## config.mk

```make
export PLATFORM = ihp-sg13g2
export DESIGN_NAME = apb2axi_sync_fifo
export DESIGN_NICKNAME = d
export VERILOG_FILES = /design/src/rtl/apb2axi_sync_fifo.sv
export SDC_FILE = /design/constraint.sdc
export NUM_CORES = 1
export LEC_CHECK = 0
export ABC_AREA = 1
export BUFFER_PORTS_ARGS = -buffer_cell sg13g2_buf_1
export CELL_PAD_IN_SITES_DETAIL_PLACEMENT = 0
export CELL_PAD_IN_SITES_GLOBAL_PLACEMENT = 1
export CORE_UTILIZATION = 45
export DETAILED_ROUTE_END_ITERATION = 10
export HOLD_SLACK_MARGIN = 0.1
export PLACE_DENSITY = 0.89
export SLEW_MARGIN = 20
export SYNTH_ARGS = -nofsm -noshare
export SYNTH_HDL_FRONTEND = slang
export SYNTH_SLANG_ARGS = --single-unit
```

## constraint.sdc

```tcl
create_clock -name clk -period 2.03 [get_ports clk]
set_input_delay 0.406 -clock clk [delete_from_list [all_inputs] [get_ports clk]]
set_output_delay 0.406 -clock clk [all_outputs]
set_load 0.02 [all_outputs]
```

## src/rtl/apb2axi_sync_fifo.sv

```systemverilog
// rtl/apb2axi_sync_fifo.sv - parametrised single-clock valid/ready FIFO with occupancy, watermark, peak monitor and flush
module apb2axi_sync_fifo #(
    parameter int ENTRY_WIDTH  = 64,
    parameter int DEPTH        = 4,
    parameter int AFULL_THRESH = DEPTH - 1,
    parameter int CNT_W        = $clog2(DEPTH + 1)
) (
    input  logic                   clk,
    input  logic                   resetn,
    input  logic                   flush,
    input  logic                   push_valid,
    output logic                   push_ready,
    input  logic [ENTRY_WIDTH-1:0] push_data,
    output logic                   pop_valid,
    input  logic                   pop_ready,
    output logic [ENTRY_WIDTH-1:0] pop_data,
    output logic [CNT_W-1:0]       count,
    output logic                   almost_full,
    output logic [CNT_W-1:0]       peak_count
);

    localparam int PTR_W = $clog2(DEPTH);
    localparam logic [CNT_W-1:0] DEPTH_C = CNT_W'(DEPTH);
    localparam logic [CNT_W-1:0] AFULL_C = CNT_W'(AFULL_THRESH);

    logic [ENTRY_WIDTH-1:0] mem [DEPTH];
    logic [PTR_W-1:0]       wptr;
    logic [PTR_W-1:0]       rptr;
    logic [CNT_W-1:0]       count_nxt;
    logic [CNT_W-1:0]       peak_nxt;
    logic                   push_hs;
    logic                   pop_hs;

    // Flags come from the count register only, so ready/valid never loop through.
    assign push_ready  = (count != DEPTH_C);
    assign pop_valid   = (count != '0);
    assign almost_full = (count >= AFULL_C);
    assign pop_data    = mem[rptr];

    assign push_hs = push_valid && push_ready;
    assign pop_hs  = pop_valid && pop_ready;

    always_comb begin
        count_nxt = count;
        if (push_hs && !pop_hs) begin
            count_nxt = count + CNT_W'(1);
        end else if (pop_hs && !push_hs) begin
            count_nxt = count - CNT_W'(1);
        end
        peak_nxt = (count_nxt > peak_count) ? count_nxt : peak_count;
    end

    always_ff @(posedge clk or negedge resetn) begin
        if (!resetn) begin
            wptr       <= '0;
            rptr       <= '0;
            count      <= '0;
            peak_count <= '0;
        end else if (flush) begin
            wptr       <= '0;
            rptr       <= '0;
            count      <= '0;
            peak_count <= '0;
        end else begin
            if (push_hs) begin
                wptr <= wptr + PTR_W'(1);
            end
            if (pop_hs) begin
                rptr <= rptr + PTR_W'(1);
            end
            count      <= count_nxt;
            peak_count <= peak_nxt;
        end
    end

    // Storage is left intact by flush; only reset zeroes it.
    always_ff @(posedge clk or negedge resetn) begin
        if (!resetn) begin
            for (int i = 0; i < DEPTH; i++) begin
                mem[i] <= '0;
            end
        end else if (push_hs && !flush) begin
            mem[wptr] <= push_data;
        end
    end

endmodule
```

# Word-level counts from Yosys, hierarchy flattened
# Index checks and enable logic that the tools add are counted.
dict set report classes {
  n_addsub 4
  multipliers 0
  n_div 0
  order_cmp 5
  n_eq_ne 1
  n_shift 0
  muxes 15
  bitwise_logic 2
  reduce_logical 13
}
# op n
set ops {}
lappend ops {{256-bit bitwise mux} 1}
lappend ops {{64-bit 2-to-1 mux} 3}
lappend ops {{64-bit binary-select mux with 2-bit select} 1}
lappend ops {{64-bit demux with 2-bit select} 1}
lappend ops {{3-bit 2-to-1 mux} 5}
lappend ops {{2-bit 2-to-1 mux} 4}
lappend ops {{3-bit greater-or-equal comparator, second input constant} 2}
lappend ops {{1-bit logical AND} 6}
lappend ops {{2-bit inverter with 3-bit output} 2}
lappend ops {{2-bit nonzero test} 3}
lappend ops {{2-bit by 1-bit adder with 2-bit output, second input constant} 2}
lappend ops {{3-bit by 1-bit adder with 3-bit output, second input constant} 1}
lappend ops {{3-bit by 2-bit greater-or-equal comparator with 1-bit output, second input constant} 1}
lappend ops {{3-bit > comparator} 1}
lappend ops {{1-bit logical NOT} 3}
lappend ops {{3-bit by 1-bit less-than comparator with 1-bit output, second input constant} 1}
lappend ops {{3-bit inequality test, second input constant} 1}
lappend ops {{3-bit nonzero test} 1}
lappend ops {{3-bit by 1-bit subtractor with 3-bit output, second input constant} 1}
dict set report word_totals {
  register_bits 266
  latchBits 0
  mem_bits_rw 0
  mem_bits_ro 0
  inputBits 69
  out_inout_bits 73
  elab_cells 48
  n_memories 0
}

# Depth between registers and ports, before layout
# Gate-level depths: netlist of run 1.
dict set report logic_depth {
  depth_word 9
  mapped_depth 13
  depth_no_buf 13
}

# Worst setup path before layout of run 1
# OpenSTA, ideal clock, no wires.
dict set report synth_timing {
  path_type {reg2out}
  from {register rptr[0]}
  to {output port pop_data[41]}
  arrival_time_ps 830
  required_time_ps 1624
  path_slack_ps 794
  path_stages_with_launch 7
  n_path_buf 3
  path_cell_list {dfrbpq_1 buf_1 inv_1 buf_1 buf_1 nand2_1 a22oi_1}
}
dict set report synth_between {
  elab_chain_cells 4
}
# item line
set synth_lines {}
lappend synth_lines {{from (decl)} 28} ;# logic [PTR_W-1:0] rptr;
lappend synth_lines {{from (signal assigned)} 69} ;# rptr <= rptr + PTR_W'(1);
lappend synth_lines {{2-bit inverter with 3-bit output (implied by the code)} 38} ;# assign pop_data = mem[rptr];
lappend synth_lines {{64-bit binary-select mux with 2-bit select} 38}
lappend synth_lines {{64-bit 2-to-1 mux (implied by the code) (2 in a row)} 38}
lappend synth_lines {{to (decl)} 16} ;# output logic [ENTRY_WIDTH-1:0] pop_data,
# No other way between the ends. The select of a mux whose other input is x is not followed.

# Worst setup path in the final report of run 1
dict set report layout_timing {
  from {register rptr[0]}
  to {output port pop_data[20]}
}
# Same word-level chain as after synthesis.

==> metrics, run 1 <==
worst vdd ir=18.54 mV; max_slew headroom=between 80% and 90%; area grow syn2layout=18.39%; Total Routing Usage GR=between 8 and 9%; Die H=255.1 um; Overflow after GRT=0; First DRT Iteration DRCs=about 480; Highest Signal Layer=Metal4; I/O pins=142; Detailed Place HPWL=roughly 34000 um; Worst R2R Start=count[0]; final worst-path cycle share=94.10%; outcome=completed; Routed Wire Length=44080 um; critical path peak fanout=8; Nets=1704; DRT Pass-1 Iters=4; Power Total=between 15 and 20 mW; largest net degree at the start of global routing=9; Yosys cell types=19; Die Area=65100 um2; CP arrival=about 1.5 ns; ANT cells=0; Worst Tran Pin Value=0.3474 ns; synth top area cells=dfrbpq_1, nand2_1, o21ai_1, a21oi_1, a22oi_1; CTS sink count=266; max-fanout violation count=0; Metal2 wire length=~23000 um; GPL Wtd Cong=0.5099; number of global-route vias before repair=10568; worst hold start=mem[141]; post-route clock skew=between 0.007 and 0.008 ns; final hold violations=0; CTS buffer count=43; power per cell area=751.7 nW/um2; # Taps=0; syn avg cell area=16.36 um2; synth warn=1; leakage=1507 nW; latest clock arrival within the worst-skew pair=0.30 ns; Slew Viols, Final=0; FF+latch count, synth=266; area leader, netlist=dfrbpq_1; antenna violations before repair=0; top_reg_cell synth=dfrbpq_1; critical path capture point type=output port; clk root buf=buf_8; Final Critical Period=1.910 ns; Critical path origin=rptr[0]; syn nets=1402; Setup CP Type=reg -> out; CORE AREA=47370 um2; clk buf depth=3; # DRC=0; # rows=57; crit start category=register; Max-Cap Viols=0; clock slew seen by the registers of the worst setup and hold paths=0.02 ns; Die W=255.1 um; Yosys top cell area share=59.76%; drt via density=between 6 and 7; global-route wire length before repair=69550 um; cell count after synthesis=approximately 1300; final core utilization=54.51%; share of cells above drive strength 1=~6.0%; Routed wire per std cell=~27 um; wire length on Metal4=622 um; Synth Cell Area=21810 um2; TritonCTS clock tree=built; setup TNS=0 ns; fmax=523.5 MHz; fillers=around 2600; Vias=about 10000; initial core utilization=a little under half; htree depth=3; R2R setup slack=approximately 0.43 ns; RSZ-0062 raised after global routing=false; PortBufs=141; ANT nets after route=0; Seq/Total Area, Yosys=59.76%; worst hold path class=reg -> reg; Setup violations, final=0; critical path data required time=1.62 ns; Metal3 WL post-DR=20270 um
==> what timing repair did <==
action | 4_1_cts | 5_1_grt
hold buffers | 0 | 0
resized for setup | 0 | 1
setup buffers | 0 | 0
setup endpoints to repair | 0 | 4
==> area by class of cell <==
type	instances	area, um2	area share, %
flip-flops and latches	266	13030	50.47
repair buffers	360	2785	10.79
multi-input cells	888	7517	29.11
inverters	76	415.5	1.609
clock buffers	50	2072	8.025
==> layer usage <==
layer | global-route usage [%] | vias up
Metal2 | 21.60 | 4716
Metal1 | - | 5279
Metal3 | 14.49 | 123
Metal5 | 0 | -
Metal4 | 0.02656 | 0
==> synth_stat cells, types with 2 or more instances <==
cell	n
dfrbpq_1	266
a21oi_2	2
nor2_1	3
nand2_2	16
inv_1	76
nand2b_1	2
buf_2	55
nand3_1	8
a21oi_1	135
a22oi_1	64
nand2_1	391
o21ai_1	259
and2_1	2
buf_1	48
nand4_1	2
==> where the power goes <==
part	internal, mW	switching [mW]
logic	1.40	2.52
registers	9.94	0.721
clock network	3.25	1.59
==> state kept, by name (all words and copies together) (netlist names) <==
| register | count |
|---|---|
| wptr | 2 |
| count | 3 |
| peak_count | 3 |
| mem | 256 |
| rptr | 2 |
==> layout by cell type (no fill, tap or decap) <==
| cell | n |
|---|---|
| a21oi_1 | 135 |
| a21oi_2 | 2 |
| a22oi_1 | 64 |
| and2_1 | 2 |
| buf_1 | 333 |
| buf_16 | 41 |
| buf_2 | 16 |
| buf_4 | 4 |
| buf_8 | 16 |
| dfrbpq_1 | 266 |
| inv_1 | 75 |
| inv_2 | 1 |
| nand2_1 | 391 |
| nand2_2 | 16 |
| nand2b_1 | 2 |
| nand2b_2 | 1 |
| nand3_1 | 8 |
| nand4_1 | 2 |
| nor2_1 | 3 |
| nor2_2 | 1 |
| nor2b_2 | 1 |
| o21ai_1 | 259 |
| xnor2_1 | 1 |
==> logic make-up after synthesis <==
group	share of synthesized area, %
AOI/OAI and AO/OA	19.71
xor gates and xnor gates	0.06656
buffers and inverters	5.783
DFF	59.76
and+or+nand+nor	14.69
==> worst paths after layout <==
path,to,cells past startpoint
worst max-delay path,pop_data[20],6
min in group asynchronous,count[1],1
worst min-delay path,mem[141],2
worst min register to register,mem[141],2
max in group asynchronous,mem[224],4
worst max register to register,mem[99],7
==> critical path, cell delays in order, from the launching register on <==
cell,delay [ns]
dfrbpq_1,0.21
buf_1,0.21
buf_1,0.18
buf_1,0.18
a21oi_1,0.09
a22oi_1,0.16
buf_1,0.17
==> stage by stage <==
step                      cell area, um2  setup slack, ns  cells  hold slack [ns]
after CTS                          25820          0.07677   1640           0.2893
final                              25820           0.1197   1640           0.2863
after detailed placement           23750           0.3233   1590           0.2808
after global placement             23750           0.3557   1590           0.2771
after global routing               25820         0.005150   1640           0.2966
after floorplan                    21810           0.7941   1333           0.2680
Note: power is estimated with default switching activity, not from simulation.
==> run 2, diff against run 1 <==
--- a/config.mk
+++ b/config.mk
@@ -5,14 +5,13 @@
 export SDC_FILE = /design/constraint.sdc
 export NUM_CORES = 1
 export LEC_CHECK = 0
-export ABC_AREA = 1
 export BUFFER_PORTS_ARGS = -buffer_cell sg13g2_buf_1
 export CELL_PAD_IN_SITES_DETAIL_PLACEMENT = 0
 export CELL_PAD_IN_SITES_GLOBAL_PLACEMENT = 1
 export CORE_UTILIZATION = 45
 export DETAILED_ROUTE_END_ITERATION = 10
 export HOLD_SLACK_MARGIN = 0.1
-export PLACE_DENSITY = 0.89
+export PLACE_DENSITY = 0.84
 export SLEW_MARGIN = 20
 export SYNTH_ARGS = -nofsm -noshare
 export SYNTH_HDL_FRONTEND = slang
==> run 2 against run 1 <==
  * Worst hold slack improved by 0.029 ns
  * Synthesized cell count down 47%
  * Via count decreased by 34%
  * First-iteration DRC count decreased by 41%
  * Critical endpoint is now pop_data[6]
  * Largest cell class unchanged
  * Largest power group unchanged
==> metrics, run 2 <==
CP Buf/Inv Count=3 (-1); CP most frequent cell=buf_1; hold path depth=1 (-1); top_reg_cell synth=dfrbpq_1; Clk network pwr share=28.8% (+3.9 points); htree depth=3 (unchanged); post-CTS setup buffer count=0 (unchanged); power per cell area=665.4 nW/um2 (-11%); Crit path max-delay family=buffers and inverters; Psw=3.020 mW (-37%); TritonCTS clock tree=built; Largest Register=mem; Crit Reg-Reg Endpoint=mem[7]; Final Critical Period=1.831 ns (-0.07935 ns); cell chain of the critical path=buf_8 -> buf_1 -> mux4_1 -> buf_1; Seq/Total Area, Yosys=59.29% (-0.46 points); ANT cells=0 (unchanged); Synth Cell Area=21980 um2 (+0.77%); synth top area cells=dfrbpq_1, mux2_1, mux4_1, buf_16, buf_8; worst vdd ir=7.834 mV (-58%); leakage=1655 nW (+9.8%); max_slew headroom=83.77% (-2.4 points); number of global-route vias before repair=7750 (-27%); DRT Pass-1 Iters=4 (unchanged); Max-Cap Viols=0 (unchanged); crit start category=register; clock slew seen by the registers of the worst setup and hold paths=0.02 ns (about the same); CORE AREA=48300 um2 (+2.0%); total internal power=13.68 mW (-6.2%); dpl ws=0.3747 ns (+0.05140 ns); critical path capture point type=output port; critical path data required time=1.62 ns (about the same); Die W=256.0 um (+0.33%); largest net degree at the start of global routing=9 (unchanged); GPL Wtd Cong=0.5081 (-0.35%); FF+latch count, synth=266 (unchanged); Yosys cell types=30 (+11); latest clock arrival within the worst-skew pair=0.31 ns (about the same); setup TNS=0 ns (unchanged); # DRC=0 (unchanged); worst hold start=mem[214]; fmax=546.2 MHz (+4.3%); I/O pins=142 (unchanged); clk root buf=buf_8; Overflow after GRT=0 (unchanged); Total Routing Usage GR=7.598% (-1.3 points); initial core utilization=45.50% (-0.54 points); Worst Tran Pin Value=0.4069 ns (+0.05947 ns); Net Sw Frac=18.09% (-6.8 points); Vias=6725 (-34%); most frequent cells in the layout=dfrbpq_1, mux2_1, buf_1, mux4_1, buf_16; post-cts resize count=0 (unchanged); max reg flops=256 (unchanged); First DRT Iteration DRCs=280 (-41%); Routed wire per std cell=38.00 um (+41%); # Taps=0 (unchanged); post-route clock skew=0.005970 ns (-0.001595 ns); final hold violations=0 (unchanged); PortBufs=141 (unchanged); area leader, netlist=dfrbpq_1; # rows=58 (+1.8%); critical path peak fanout=8 (unchanged); Slew Viols, Final=0 (unchanged); Max stage delay on crit path=0.35 ns (+0.14 ns); setup ws final=0.1991 ns (+0.07935 ns); worst hold path class=reg -> reg; outcome=completed; placed cell count=937 (-41%); Detailed Place HPWL=28430 um (-16%); clk buf depth=3 (unchanged); max-fanout violation count=0 (unchanged); count leader, synth=dfrbpq_1; Setup violations, final=0 (unchanged); cell count after synthesis=712 (-47%); syn nets=781 (-44%); ANT nets after route=0 (unchanged); final worst-path cycle share=90.19% (-3.9 points); register share of total power=57.3% (+2.4 points); most common cell after layout, fill and taps aside=dfrbpq_1; antenna violations before repair=0 (unchanged); R2R cell count=7 (unchanged); Post-CTS Hold Fix Bufs=0 (unchanged); top flop regs=mem (256), count (3), peak_count (3); global-route wire length before repair=57870 um (-17%); R2R setup slack=0.52 ns (+0.09 ns); critical path's slowest cell=mux4_1; Post-Layout Cell Count=987 (-40%); Commonest cells post-synth=dfrbpq_1, mux2_1, mux4_1, buf_8; Yosys top cell area share=59.29% (-0.46 points); area grow syn2layout=14.18%; share of cells above drive strength 1=9.017% (+3.0 points); Routed Wire Length=37510 um (-15%); Nets=1051 (-38%); Comb pwr share=13.9% (-6.3 points); CTS buffer count=43 (unchanged); CP arrival=1.42 ns (-0.08 ns); RSZ-0062 raised after global routing=false; Worst R2R Start=count[1]; syn avg cell area=30.87 um2 (+89%); Die Area=65530 um2 (+0.67%); CTS sink count=266 (unchanged); synth warn=1 (unchanged); Die H=256.0 um (+0.33%); Setup CP Type=reg -> out; Worst Hold Path EP=mem[214]; drt via density=6.814 (+10%)
## run 2: worst max-delay path by stage
stage	startpoint	end	slack [ns]	cells past startpoint
finish	rptr[0]	pop_data[6]	0.20	4
global route	rptr[0]	pop_data[9]	0.07	4
CTS	rptr[0]	pop_data[9]	0.15	4
detailed placement	push_valid	mem[221]	0.37	7
global placement	push_valid	mem[255]	0.38	7
floorplan	rptr[0]	pop_data[21]	0.66	4
## run 2: stage by stage
stage	hold slack [ns]	util [%]	total power, mW	cell area, um2
floorplan	0.2986	-	11.19	21980
global placement	0.3081	47.66	11.91	23020
detailed placement	0.3094	47.66	11.97	23020
CTS	0.2999	51.95	16.78	25100
global route	0.2977	51.95	17.22	25100
finish	0.3148	51.95	16.70	25100
## run 2: routing by layer
| layer | vias up | wire, um | part of all wire (%) | GRT usage [%] |
|---|---|---|---|---|
| Metal3 | 22 | 17820 | 48 | 12.91 |
| Metal5 | - | 0 | 0 | 0 |
| Metal4 | 0 | 66 | 0.18 | 0 |
| Metal1 | 3495 | - | - | - |
| Metal2 | 3208 | 19610 | 52 | 17.93 |
## run 2: cell type report
| cell class | count | area (um2) |
|---|---|---|
| multi-input cells | 394 | 7816 |
| fillers | 2442 | 23210 |
| clock buffers | 50 | 2072 |
| repair buffers | 275 | 2163 |
| flip-flops and latches | 266 | 13030 |
| inverters | 2 | 12.70 |
## run 2: cells by family after synthesis
group	count (synthesis)	share of synthesized area, %
AND/OR/NAND/NOR	52	2.171
XOR/XNOR	4	0.2642
multiplexers	320	32.23
buffers and inverters	52	5.143
flip-flops	266	59.29
AO/OA/AOI/OAI	18	0.8992
## run 2: power by group through the flow
stage	combinational, mW	sequential (mW)	clock, mW
after global placement	2.31	9.60	0
final	2.32	9.57	4.81
after detailed placement	2.35	9.63	0
after floorplan	1.76	9.43	0
after global routing	2.51	9.68	5.02
after CTS	2.36	9.58	4.84
